==> src/rtl/reg_wb_pkg.sv <==
// rtl/reg_wb_pkg.sv - shared widths and writeback request type
package reg_wb_pkg;
  localparam int REG_ADDR_W = 5;
  localparam int XLEN       = 32;

  typedef struct packed {
    logic [REG_ADDR_W-1:0] rd;
    logic [XLEN-1:0]       wd;
  } wb_req_t;
endpackage

==> src/rtl/reg_wb_scheduler_rr_arbiter.sv <==
// rtl/reg_wb_scheduler_rr_arbiter.sv - round-robin grant over sources 1..N_SRC-1
module rr_arbiter #(
  parameter int N_SRC = 3
) (
  input  logic             clk,
  input  logic             rst,
  input  logic [N_SRC-1:1] req_i,
  input  logic             advance_i,
  output logic [N_SRC-1:1] gnt_o
);
  localparam int PTR_W = (N_SRC > 2) ? $clog2(N_SRC) : 1;

  logic [PTR_W-1:0] ptr_q, ptr_d, win;
  logic             found;

  // Two passes: first from the pointer upward, then wrap to the low sources.
  always_comb begin
    gnt_o = '0;
    win   = ptr_q;
    found = 1'b0;
    for (int k = 1; k < N_SRC; k++) begin
      if (!found && req_i[k] && k >= int'(ptr_q)) begin
        gnt_o[k] = 1'b1;
        win      = PTR_W'(k);
        found    = 1'b1;
      end
    end
    for (int k = 1; k < N_SRC; k++) begin
      if (!found && req_i[k] && k < int'(ptr_q)) begin
        gnt_o[k] = 1'b1;
        win      = PTR_W'(k);
        found    = 1'b1;
      end
    end
    ptr_d = ptr_q;
    if (advance_i && found) begin
      ptr_d = (win == PTR_W'(N_SRC - 1)) ? PTR_W'(1) : win + PTR_W'(1);
    end
  end

  always_ff @(posedge clk or posedge rst) begin
    if (rst) ptr_q <= PTR_W'(1);
    else     ptr_q <= ptr_d;
  end
endmodule

==> src/rtl/reg_wb_scheduler.sv <==
// rtl/reg_wb_scheduler.sv - shares the register file write port between writeback sources
// and tracks destinations still owed by long-latency units.
module reg_wb_scheduler
  import reg_wb_pkg::*;
#(
  parameter int N_SRC        = 3,
  parameter int STARVE_LIMIT = 4
) (
  input  logic                        clk,
  input  logic                        rst,
  input  logic [N_SRC-1:0]            src_valid,
  output logic [N_SRC-1:0]            src_ready,
  input  logic [N_SRC*REG_ADDR_W-1:0] src_rd,
  input  logic [N_SRC*XLEN-1:0]       src_wd,
  input  logic                        alloc_valid,
  input  logic [REG_ADDR_W-1:0]       alloc_rd,
  input  logic [REG_ADDR_W-1:0]       rs1_addr,
  input  logic [REG_ADDR_W-1:0]       rs2_addr,
  output logic                        rs1_busy,
  output logic                        rs2_busy,
  output logic                        reg_w,
  output logic [REG_ADDR_W-1:0]       rd_addr,
  output logic [XLEN-1:0]             wd
);
  localparam int CNT_W = $clog2(STARVE_LIMIT + 1);

  logic [N_SRC-1:1]      rr_gnt;
  logic                  req_other, grant0;
  wb_req_t               sel_req;
  logic [CNT_W-1:0]      starve_cnt_q, starve_cnt_d;
  logic                  reg_w_q, reg_w_d;
  logic [REG_ADDR_W-1:0] rd_addr_q, rd_addr_d;
  logic [XLEN-1:0]       wd_q, wd_d;
  logic [31:0]           busy_q, busy_d;

  rr_arbiter #(.N_SRC(N_SRC)) u_rr (
    .clk       (clk),
    .rst       (rst),
    .req_i     (src_valid[N_SRC-1:1]),
    .advance_i (~grant0 & req_other),
    .gnt_o     (rr_gnt)
  );

  always_comb begin
    req_other = |src_valid[N_SRC-1:1];
    grant0    = src_valid[0] &&
                !((starve_cnt_q == CNT_W'(STARVE_LIMIT)) && req_other);
    src_ready = '0;
    if (grant0) src_ready[0] = 1'b1;
    else        src_ready[N_SRC-1:1] = rr_gnt;

    sel_req = '0;
    for (int i = 0; i < N_SRC; i++) begin
      if (src_ready[i]) begin
        sel_req.rd = src_rd[i*REG_ADDR_W +: REG_ADDR_W];
        sel_req.wd = src_wd[i*XLEN +: XLEN];
      end
    end

    starve_cnt_d = '0;
    if (grant0 && req_other) begin
      starve_cnt_d = (starve_cnt_q == CNT_W'(STARVE_LIMIT)) ? starve_cnt_q
                                                            : starve_cnt_q + CNT_W'(1);
    end

    // Writes to x0 still handshake but never reach the register file.
    reg_w_d   = (|src_ready) && (sel_req.rd != '0);
    rd_addr_d = reg_w_d ? sel_req.rd : rd_addr_q;
    wd_d      = reg_w_d ? sel_req.wd : wd_q;

    // Set is applied after clear so a same-edge reallocation stays busy.
    busy_d = busy_q;
    if (reg_w_q) busy_d[rd_addr_q] = 1'b0;
    if (alloc_valid && alloc_rd != '0) busy_d[alloc_rd] = 1'b1;
    busy_d[0] = 1'b0;
  end

  always_ff @(posedge clk or posedge rst) begin
    if (rst) begin
      starve_cnt_q <= '0;
      reg_w_q      <= 1'b0;
      rd_addr_q    <= '0;
      wd_q         <= '0;
      busy_q       <= '0;
    end else begin
      starve_cnt_q <= starve_cnt_d;
      reg_w_q      <= reg_w_d;
      rd_addr_q    <= rd_addr_d;
      wd_q         <= wd_d;
      busy_q       <= busy_d;
    end
  end

  assign reg_w    = reg_w_q;
  assign rd_addr  = rd_addr_q;
  assign wd       = wd_q;
  assign rs1_busy = busy_q[rs1_addr] & ~(reg_w_q && rd_addr_q == rs1_addr);
  assign rs2_busy = busy_q[rs2_addr] & ~(reg_w_q && rd_addr_q == rs2_addr);
endmodule

==> config.mk <==
export PLATFORM = ihp-sg13g2
export DESIGN_NAME = reg_wb_scheduler
export DESIGN_NICKNAME = d
export VERILOG_FILES = /design/src/rtl/reg_wb_pkg.sv /design/src/rtl/reg_wb_scheduler_rr_arbiter.sv /design/src/rtl/reg_wb_scheduler.sv
export SDC_FILE = /design/constraint.sdc
export NUM_CORES = 1
export LEC_CHECK = 0
export ABC_CLOCK_PERIOD_IN_PS = 3000
export CAP_MARGIN = 25
export CORE_UTILIZATION = 35
export DETAILED_ROUTE_END_ITERATION = 8
export DONT_BUFFER_PORTS = 1
export PLACE_DENSITY_LB_ADDON = 0.08
export SKIP_LAST_GASP = 1
export SLEW_MARGIN = 20
export SYNTH_ARGS = -nofsm -noshare
export SYNTH_HDL_FRONTEND = slang
export SYNTH_HIERARCHICAL = 1
export SYNTH_SLANG_ARGS = --single-unit
==> constraint.sdc <==
create_clock -name clk -period 3 [get_ports clk]
set_input_delay 0.3 -clock clk [delete_from_list [all_inputs] [get_ports clk]]
set_output_delay 0.3 -clock clk [all_outputs]
set_load 0.01 [all_outputs]
* Yosys cells after proc, flatten, opt, wreduce, memory -nomap -nowiden *
Cells that the tools add are included.

word-level totals
  bits of input ports = 132
  output and inout bits = 43
  logic and storage cells = 86
  register bits after elaboration = 74

cells by class
  mux-type cells = 29
  add/sub/neg operators = 2
  reductions and logical operators = 25
  bitwise gates (word level) = 9
  equality and inequality tests = 5
  order comparisons = 10

operators with widths
  cell                                                                    count
  37-bit two-way mux                                                      3
  32-bit two-way mux                                                      2
  32-bit bitwise AND                                                      1
  32-bit NOT                                                              1
  32-bit OR                                                               1
  5-bit by 6-bit < comparator with 1-bit output (second input constant)   4
  1-bit logical AND                                                       17
  1-bit two-way mux                                                       12
  2-bit two-way mux                                                       6
  1-bit binary-select mux with 5-bit select                               2
  1-bit demux with 5-bit select                                           2
  5-bit equality test                                                     2
  5-bit by 1-bit >= comparator with 1-bit output (second input constant)  2
  5-bit nonzero test                                                      2
  3-bit two-way mux                                                       2
  1-bit logical NOT                                                       4
  3-bit by 1-bit adder with 3-bit output (second input constant)          1
  1-bit bitwise AND                                                       3
  3-bit equality test (second input constant)                             1
  1-bit NOT                                                               3
  3-bit OR reduction                                                      1
  2-bit by 1-bit adder with 2-bit output (second input constant)          1
  2-bit equality test (second input constant)                             1
  1-bit by 2-bit >= comparator with 1-bit output (first input constant)   1
  other kinds (5)                                                         5

* Logic depth before layout (Yosys ltp) *
Gate-level depths: netlist of run 1.

  depth after elaboration = 20
  depth in mapped cells = 10
  depth with buffers taken out = 7

* By module *
Netlist of run 1, hierarchy kept.

modules (own cells, without submodules)
  module            cells each  area each (µm²)  instances  sequential area each (µm²)
  reg_wb_scheduler  439         7,838.6          1          3,527.2
  rr_arbiter        19          234.1            1          98.0

* Worst setup path before layout of run 1 *
Ideal clock, no wire load.

  path type = input to output
  from = input port rs1_addr[2]
  to = output port rs1_busy
  stages on the path = 5
  data arrival time = 1,193 ps
  setup slack = 1,507 ps
  required time = 2,700 ps
  buffers on the path = 1
  cell sequence = buf_1 > mux4_1 > mux4_1 > and3_1 > a21o_1

between the ends
  word-level cells in the longest chain between the ends = 4
  elaborated cells on any way between the ends = 6

RTL lines
  item                                                                                               line                    text
  from (decl)                                                                                        reg_wb_scheduler.sv:17  input logic [REG_ADDR_W-1:0] rs1_addr,
  parallel branches: the longest is 3 deep, another holds 1-bit binary-select mux with 5-bit select  --
  1-bit bitwise AND (*)                                                                              reg_wb_scheduler.sv:97  assign rs1_busy = busy_q[rs1_addr] & ~(reg_w_q && rd_addr_q == rs1_addr);
  to (decl)                                                                                          reg_wb_scheduler.sv:19  output logic rs1_busy,

Every way passes the cells marked *. The select of a mux whose other input is x is not followed.

* Worst setup path after layout of run 1 *
  from = register u_rr.ptr_q[1]
  to = register wd_q[25], in the netlist wd[25]

between the ends
  word-level cells in the longest chain between the ends = 19
  elaborated cells on any way between the ends = 26

RTL lines
  item                                            line                               text
  from (decl)                                     reg_wb_scheduler_rr_arbiter.sv:13  logic [PTR_W-1:0] ptr_q, ptr_d, win;
  from (signal assigned)                          reg_wb_scheduler_rr_arbiter.sv:43  else ptr_q <= ptr_d;
  1-bit by 2-bit >= comparator with 1-bit output  reg_wb_scheduler_rr_arbiter.sv:22  if (!found && req_i[k] && k >= int'(ptr_q)) begin
  1-bit logical AND                               reg_wb_scheduler_rr_arbiter.sv:22
  1-bit two-way mux                               reg_wb_scheduler_rr_arbiter.sv:22
  1-bit logical NOT                               reg_wb_scheduler_rr_arbiter.sv:22
  1-bit logical AND (2 in a row)                  reg_wb_scheduler_rr_arbiter.sv:22
  1-bit two-way mux                               reg_wb_scheduler_rr_arbiter.sv:22
  1-bit logical NOT                               reg_wb_scheduler_rr_arbiter.sv:29  if (!found && req_i[k] && k < int'(ptr_q)) begin
  1-bit logical AND (2 in a row)                  reg_wb_scheduler_rr_arbiter.sv:29
  1-bit two-way mux                               reg_wb_scheduler_rr_arbiter.sv:29
  1-bit logical NOT                               reg_wb_scheduler_rr_arbiter.sv:29
  1-bit logical AND (2 in a row)                  reg_wb_scheduler_rr_arbiter.sv:29
  1-bit two-way mux (*)                           reg_wb_scheduler_rr_arbiter.sv:29
  via rr_gnt, one bit                             reg_wb_scheduler.sv:27             logic [N_SRC-1:1] rr_gnt;
  2-bit two-way mux (*)                           reg_wb_scheduler.sv:49             if (grant0) src_ready[0] = 1'b1;
  37-bit two-way mux                              reg_wb_scheduler.sv:54             if (src_ready[i]) begin
  5-bit nonzero test                              reg_wb_scheduler.sv:67             reg_w_d = (|src_ready) && (sel_req.rd != '0);
  1-bit logical AND                               reg_wb_scheduler.sv:67
  to (signal assigned)                            reg_wb_scheduler.sv:89             wd_q <= wd_d;
  to (decl)                                       reg_wb_scheduler.sv:33             logic [XLEN-1:0] wd_q, wd_d;

Mark *: on every way through the listed nets, which the timed path passes. The rest lies on a longest branch.
A chain may end at the register's enable or synchronous reset.

==> results of run 1 <==
==> flip-flops by register name, indices dropped and copies added, names as in the netlist <==
| signal | count |
|---|---|
| busy_q | 31 |
| rd_addr | 5 |
| reg_w | 1 |
| starve_cnt_q | 3 |
| u_rr/ptr_q | 2 |
| wd | 32 |
==> where the power goes <==
part,switching (uW),total (uW),internal (uW)
clock,341,1140,803
combinational,300,615,315
sequential,208,1970,1760
total,849,3730,2880
==> path summary, 6_finish.rpt <==
kind                            startpoint               to  slack (ns)
min reg2reg                starve_cnt_q[0]  starve_cnt_q[0]        0.30
max reg2reg                  u_rr/ptr_q[1]           wd[25]        1.02
min                           src_valid[1]    u_rr/ptr_q[1]        0.12
max in group asynchronous              rst       busy_q[29]        2.04
max                          u_rr/ptr_q[1]           wd[25]        1.02
min in group asynchronous              rst    u_rr/ptr_q[1]        0.16
==> cell families (layout without fill, tap and decap cells) <==
family	count (synthesis)	after routing
buffers and inverters	53	72
and+or+nand+nor	109	109
xor gates and xnor gates	11	11
AOI/OAI and AO/OA	156	156
DFF	74	74
muxes	55	55
==> critical path: cells and delay by family, from the launching register on <==
family / cells / cell delay [ns]
flip-flops: 1 / 0.23
AO/OA/AOI/OAI: 3 / 0.68
multiplexers: 1 / 0.21
buffers and inverters: 3 / 0.66
AND/OR/NAND/NOR: 1 / 0.08
==> through the flow <==
step,area [sq um],util,hold slack (ns)
after detailed placement,7910,0.355,0.294
after floorplan,8070,-,0.272
final,8690,0.390,0.116
after global placement,7910,0.355,0.298
after CTS,8690,0.390,0.0953
after global routing,8690,0.390,0.0988
==> placed cells by master, fill, tap and decap left out, types with 7 or more instances in the layout <==
master and n:
mux2_1 39, nand2_1 21, o21ai_1 105, dfrbpq_1 74, nor2_1 7, inv_1 16
xor2_1 8, nand3_1 43, a21oi_1 10, mux4_1 16, buf_1 38, nor2b_1 13
a22oi_1 38, buf_16 16
==> routing by layer <==
layer / wire length, microns / up-vias
Metal1: - / 1803
Metal2: 10200 / 1664
Metal3: 9650 / 48
Metal4: 183 / 0
Metal5: 0 / -
==> cell type report <==
type,count,area (sq um),area share
clock inverter,6,32.7,0.00376
clock buffer,17,749,0.0863
sequential,74,3630,0.417
timing repair buffer,38,276,0.0317
inverter,11,65.3,0.00752
multi-input combinational,331,3940,0.453
==> results.toml, run 1 <==
[yosys]
synthFlopType = "dfrbpq_1"
synth_common_cells = "105 x o21ai_1, 74 x dfrbpq_1, 43 x nand3_1"
synth.distinct_cells = 30
yosys.area.top_type = "dfrbpq_1"
synth_top_area_share = 0.449
synth_xor_area_frac = 0.0198
yosys_warnings = 4
synthMuxAreaShare = 0.163
netlist_area_sq_um = 8070
synth_seq_area_share = 0.449
yosys.area_share.simple = 0.120
synth_comb_area_leader = "compound AO/OA/AOI/OAI gates"
netlist_instances = 458
yosys-top-cells-area = "dfrbpq_1 45%, o21ai_1 12%, mux2_1 8.8%"
synth_area_per_cell_sq_um = 17.6
syn_nets = 590
synth_compound_area_frac = 0.185
ys_seq_elements = 74
synth_most_common_cell = "o21ai_1"

[route]
via_per_inst = 7.37
firstDrtPassIters = 4
post-route-drc-count = 0
first_iter_violations = 137
post_drt_wl_per_cell_microns = 42.0
ant_nets = 0
num_vias = 3515
drt_wl_total_microns = 20100

[placed_design]
io_buffers = 0
dpl.hpwl_microns = 16100
dp.cells = 454
pre_cts_slack_ns = 0.975
gp_congestion = 0.607

[timing]
finalCritPeriodShare = 0.659
rsz0062_at_grt = "false"
worst_slew_pin_slew_ns = 0.478
layout_setup_ws_ns = 1.02
final_hold_viol_count = 0
clock.fmax_ghz = 0.506
finalCriticalPeriod_ns = 1.98
setup-tns-final_ns = 0
drv_slew = 0
drv_fanout = 1
slew_headroom = 0.809
finalSetupViolCount = 0
finalClockSkew_ns = 0.00610

[pwr]
vdd_drop_max_mv = 2.53
leakage_uw = 0.902
fin_total_pwr_uw = 3730
pwr_density_cell_nw_per_um2 = 429

[layout]
drive_above_1_share = 0.0398
fin_cells = 477
nets = 605
diodes = 0
synthToLayoutAreaGrowth_pct = 7.60
fillCellCount = 1383

[critical_path]
r2r_cells = 8
startpoint_type = "register"
crit_required_ns = 3.17
arrival_ns = 2.15
crit_path_cell_trace = "nand2_1, a21oi_1, buf_1, a221oi_1, a22oi_1, buf_1, buf_1, mux2_1"
path_class = "register to register"
crit_path_end_kind = "register"
slowest_delay_ns = 0.31
crit_slowest_cell = "a22oi_1"
crit_top_cell = "buf_1"
worstPathMaxFanout = 8

[clock_tree]
clk_latency_ns = 0.29
ctsRootBufferMaster = "buf_8"
cts_tree = "built"
cts_made_buffers = 17
clockBufferDepth = 2
htree_levels = 4
cts_setup_buffers = 0
clkTransAtPathRegs_ns = 0.03
cts.sinks = 74
cts_hold_buffers = 0
ctsResizeCount = 0

[floorplan]
die_x_microns = 187
dieArea_sq_um = 34900
taps = 0
io_pins = 175
rows = 39
core-area_sq_um = 22300
start_util = 0.362
die_h_microns = 187

[outcome]
outcome = "complete, but fails checks"
violations = "fanout limit"

[global_routing]
grt_start_max_net_pins = 40
busiest_layer = "Metal2"
use_metal2 = 0.178
grt_overflow = 0
antenna_found_initial = 0
grt_pass1_wl_microns = 29000
gr-usage-metal4 = 0
first_global_vias = 3722
grtUsagemetal3 = 0.132
grt_usage = 0.0766

[min_path]
hp-class = "primary input to register"
hold_depth = 2

[run]
maxCapViolations = 0
(Power assumes the default switching activity.)
==> run 2, diff against run 1 <==
ABC_CLOCK_PERIOD_IN_PS = 1990   (was 3000)
clock period = 1.99 ns   (was 3 ns; I/O delays follow)
==> run 2 against run 1 <==
Effect of this change: the flow still finishes with violations (fanout limit); setup slack worse by 0.74 ns; combinational power is 51% higher; worst hold slack worse by 0.094 ns; critical path type unchanged; largest power group unchanged.
==> results.toml, run 2 (synthesis results as in run 1) <==
[pwr]
pwr_density_cell_nw_per_um2 = 644
leakage_uw = 0.902
fin_total_pwr_uw = 5610
switchingPower_uw = 1270
seqPwrFrac = 0.529
swShare = 0.227
p_int_uw = 4340
vdd_drop_max_mv = 3.37
clkPwrFrac = 0.305
combPwrFrac = 0.166

[timing]
finalClockSkew_ns = 0.00448
setup-tns-final_ns = 0
drv_slew = 0
finalSetupViolCount = 0
slew_headroom = 0.804
final_hold_viol_count = 0
finalCritPeriodShare = 0.858
rsz0062_at_grt = "false"
drv_fanout = 1
finalCriticalPeriod_ns = 1.71
clock.fmax_ghz = 0.585
worst_slew_pin_slew_ns = 0.491

[clock_tree]
clockBufferDepth = 2
cts_setup_buffers = 0
cts.sinks = 74
cts_hold_buffers = 0
ctsRootBufferMaster = "buf_8"
cts_tree = "built"
clkTransAtPathRegs_ns = 0.03
clk_latency_ns = 0.29
htree_levels = 4
ctsResizeCount = 0
cts_made_buffers = 17

[placed_design]
dpl.hpwl_microns = 16000
dp.cells = 457
gp_congestion = 0.606
place_area_sq_um = 7930
io_buffers = 0

[global_routing]
busiest_layer = "Metal2"
gr-usage-metal4 = 0.000513
grt_overflow = 0
grt_start_max_net_pins = 40
first_global_vias = 3784
grt_usage = 0.0764
grtUsagemetal3 = 0.132
antenna_found_initial = 0
use_metal2 = 0.177
grt_pass1_wl_microns = 29000

[layout]
multi_input_area_sq_um = 3940
fin_cells = 480
post-route-util = 0.391
diodes = 0
fillCellCount = 1373
final_common_cell = "o21ai_1"
layout_common_cells = "105 x o21ai_1, 74 x dfrbpq_1, 43 x nand3_1"
drive_above_1_share = 0.0458
largest_reg_flops = 32
stdcell_area_sq_um = 8710
synthToLayoutAreaGrowth_pct = 7.93
nets = 608
regArea_sq_um = 3630

[critical_path]
startpoint_type = "register"
r2r_cells = 9
path_class = "register to register"
crit_required_ns = 2.17
arrival_ns = 1.88
worstPathMaxFanout = 8
crit_path_end_kind = "register"

[floorplan]
core-area_sq_um = 22300
io_pins = 175
die_h_microns = 187
rows = 39
taps = 0
start_util = 0.362
die_x_microns = 187
dieArea_sq_um = 34900

[route]
via_per_inst = 7.48
dr_wl_metal4_microns = 486
wl_metal2_microns = 9810
ant_nets = 0
post_drt_wl_per_cell_microns = 41.7
firstDrtPassIters = 4
first_iter_violations = 202
route.metal3.wl_microns = 9720
drt_wl_total_microns = 20000
post-route-drc-count = 0
num_vias = 3588

[outcome]
violations = "fanout limit"
outcome = "complete, but fails checks"

[run]
maxCapViolations = 0

[min_path]
hp-class = "primary input to register"
hold_depth = 2
==> run 2: changes by cell type in the layout (fill, tap and decap cells not counted) <==
| cell | before | now |
|---|---|---|
| buf_2 | 0 | 3 |
==> run 2: power by group through the flow <==
stage	clock network (uW)	registers [uW]	logic [uW]
final	1710	2970	930
after floorplan	0	2860	825
after CTS	1740	2980	932
after global routing	1800	3020	1040
after global placement	0	2990	916
after detailed placement	0	2990	928
==> run 2: layer usage <==
layer,up-vias,share of wire
Metal4,0,0.024
Metal2,1702,0.49
Metal5,-,0
Metal3,78,0.49
Metal1,1808,-
==> run 2: final timing paths <==
| path | start | end | slack [ns] |
|---|---|---|---|
| setup / recovery | u_rr/ptr_q[1] | wd[12] | 0.28 |
| hold / removal | src_valid[1] | u_rr/ptr_q[0] | 0.02 |
| setup reg to reg | u_rr/ptr_q[1] | wd[12] | 0.28 |
| hold reg to reg | starve_cnt_q[0] | starve_cnt_q[0] | 0.31 |
| max in group asynchronous | rst | wd[21] | 1.32 |
| min in group asynchronous | rst | u_rr/ptr_q[0] | 0.06 |
==> run 2: final cells by class <==
| class | count | share of cell area |
|---|---|---|
| repair buffers | 41 | 0.0348 |
| multi-input cells | 331 | 0.452 |
| clock buffers | 17 | 0.0860 |
| flip-flops and latches | 74 | 0.416 |
| inverters | 11 | 0.00750 |
| clock inverters | 6 | 0.00375 |
==> run 2: through the flow <==
| step | setup slack (ns) | hold WS [ns] |
|---|---|---|
| after floorplan | 0.329 | 0.272 |
| after global placement | 0.371 | 0.290 |
| after detailed placement | 0.269 | 0.298 |
| after CTS | 0.251 | 0.00125 |
| after global routing | 0.0770 | 0.0106 |
| final | 0.282 | 0.0216 |
==> run 2: worst max-delay path, cell delays in order, from the launching register on <==
cell and delay (ns):
dfrbpq_1 0.21, nand2_1 0.05, a21oi_1 0.18, nor2b_1 0.18, buf_1 0.22, buf_1 0.22, buf_1 0.20, a22oi_1 0.09
o21ai_1 0.12, mux2_1 0.11
==> run 3, diff against run 2 <==
==> constraint.sdc (replaced) <==
create_clock -name clk -period 1.99 [get_ports clk]
set_input_delay 0.199 -clock clk [delete_from_list [all_inputs] [get_ports clk]]
set_output_delay 0.199 -clock clk [all_outputs]
set_load 0.005 [all_outputs]
==> run 3 against run 2 <==
Effect of this change: count of clock-buffer cells in the layout unchanged; final cell count up 0.42%; largest cell class unchanged; sequential power about the same; the flow still finishes with violations (fanout limit).
==> results.toml, run 3 (synthesis results as in run 1) <==
[pwr]
p_int_uw = 4340
swShare = 0.223
switchingPower_uw = 1250
clkPwrFrac = 0.308
leakage_uw = 0.905
pwr_density_cell_nw_per_um2 = 640
vdd_drop_max_mv = 7.71
combPwrFrac = 0.166
seqPwrFrac = 0.526

[route]
firstDrtPassIters = 4
ant_nets = 0
first_iter_violations = 165
post_drt_wl_per_cell_microns = 42.0
num_vias = 3594
post-route-drc-count = 0
drt_wl_total_microns = 20300
via_per_inst = 7.46

[critical_path]
crit_top_cell = "buf_1"
slowest_delay_ns = 0.22
path_class = "register to register"
crit_path_end_kind = "register"
crit_slowest_cell = "buf_1"
startpoint_type = "register"
arrival_ns = 1.90
crit_required_ns = 2.17
worstPathMaxFanout = 8
crit_path_cell_trace = "nand2_1, a21oi_1, nor2b_1, buf_1, buf_1, buf_1, a22oi_1, o21ai_1, mux2_1"

[outcome]
outcome = "complete, but fails checks"
violations = "fanout limit"

[min_path]
hp-class = "primary input to register"

[layout]
final_common_cell = "o21ai_1"
diodes = 0
largest_reg_flops = 32
nets = 610
layout_common_cells = "105 x o21ai_1, 74 x dfrbpq_1, 43 x nand3_1"
fillCellCount = 1373
synthToLayoutAreaGrowth_pct = 8.18
stdcell_area_sq_um = 8730
drive_above_1_share = 0.0415

[timing]
finalCriticalPeriod_ns = 1.72
slew_headroom = 0.789
worst_slew_pin_slew_ns = 0.530
rsz0062_at_grt = "false"
clock.fmax_ghz = 0.581
layout_setup_ws_ns = 0.269
drv_fanout = 1
drv_slew = 0
final_hold_viol_count = 0
finalSetupViolCount = 0
setup-tns-final_ns = 0
finalCritPeriodShare = 0.865
finalClockSkew_ns = 0.00416

[clock_tree]
ctsRootBufferMaster = "buf_8"
htree_levels = 4
clockBufferDepth = 2
cts_made_buffers = 17
clk_latency_ns = 0.30
clkTransAtPathRegs_ns = 0.03
cts.sinks = 74
cts_setup_buffers = 0
cts_tree = "built"

[floorplan]
taps = 0
start_util = 0.362
core-area_sq_um = 22300
io_pins = 175
die_x_microns = 187
die_h_microns = 187
rows = 39
dieArea_sq_um = 34900

[run]
maxCapViolations = 0

[placed_design]
gp_congestion = 0.603
place_area_sq_um = 7940
pre_cts_slack_ns = 0.271
io_buffers = 0
dpl.hpwl_microns = 16200

[global_routing]
grt_start_max_net_pins = 40
grt_pass1_wl_microns = 29600
grt_overflow = 0
grt_usage = 0.0785
antenna_found_initial = 0
first_global_vias = 3846
[run 3: cell count changes in the layout (fill, tap and decap cells not counted), sizes merged]
cell         change
dlygate4sd3      +1
buf              +1
[run 3: what timing repair did]
item | CTS | global route
endpoints found under the hold margin | 0 | 1
hold buffers | 0 | 1
gates resized for setup | 0 | 0
[run 3: power groups by stage]
| stage | sequential (uW) | clock, uW | combinational (uW) |
|---|---|---|---|
| global placement | 2960 | 0 | 911 |
| global route | 3000 | 1820 | 1030 |
| finish | 2940 | 1720 | 928 |
| detailed placement | 2960 | 0 | 924 |
| CTS | 2950 | 1750 | 926 |
| floorplan | 2830 | 0 | 821 |
[run 3: final cells by class]
type / instances / area [sq um] / area share
Multi-Input combinational cell: 331 / 3940 / 0.451
Inverter: 11 / 65.3 / 0.00748
Clock buffer: 17 / 749 / 0.0858
Sequential cell: 74 / 3630 / 0.415
Clock inverter: 6 / 32.7 / 0.00374
Timing Repair Buffer: 43 / 323 / 0.0370
[run 3: critical path: cells and delay by family, from the launching register on]
| kind | cells | cell delay (ns) |
|---|---|---|
| AOI/OAI and AO/OA | 3 | 0.41 |
| buffers and inverters | 3 | 0.63 |
| DFF | 1 | 0.21 |
| muxes | 1 | 0.11 |
| and+or+nand+nor | 2 | 0.23 |
[run 3: final timing paths]
check,startpoint,endpoint,slack (ns),cells past startpoint
max in group asynchronous,rst,busy_q[5],1.32,3
hold / removal,src_valid[1],u_rr/ptr_q[0],0.03,2
min in group asynchronous,rst,u_rr/ptr_q[0],0.05,1
setup reg to reg,u_rr/ptr_q[1],wd[12],0.27,9
hold reg to reg,starve_cnt_q[0],starve_cnt_q[0],0.30,1
setup / recovery,u_rr/ptr_q[1],wd[12],0.27,9
[run 3: per-layer routing]
| layer | global-route usage | wire length (microns) | vias to the layer above |
|---|---|---|---|
| Metal3 | 0.137 | 10000 | 69 |
| Metal5 | 0 | 0 | - |
| Metal2 | 0.180 | 9890 | 1709 |
| Metal1 | - | - | 1816 |
| Metal4 | 0 | 349 | 0 |
[run 3: metrics by stage]
stage	util	total power (uW)	cells	hold WS (ns)
after CTS	0.391	5630	481	0.00220
after detailed placement	0.356	3890	458	0.292
after global routing	0.392	5840	482	0.00538
after floorplan	-	3650	458	0.272
after global placement	0.356	3870	458	0.293
final	0.392	5590	482	0.0251
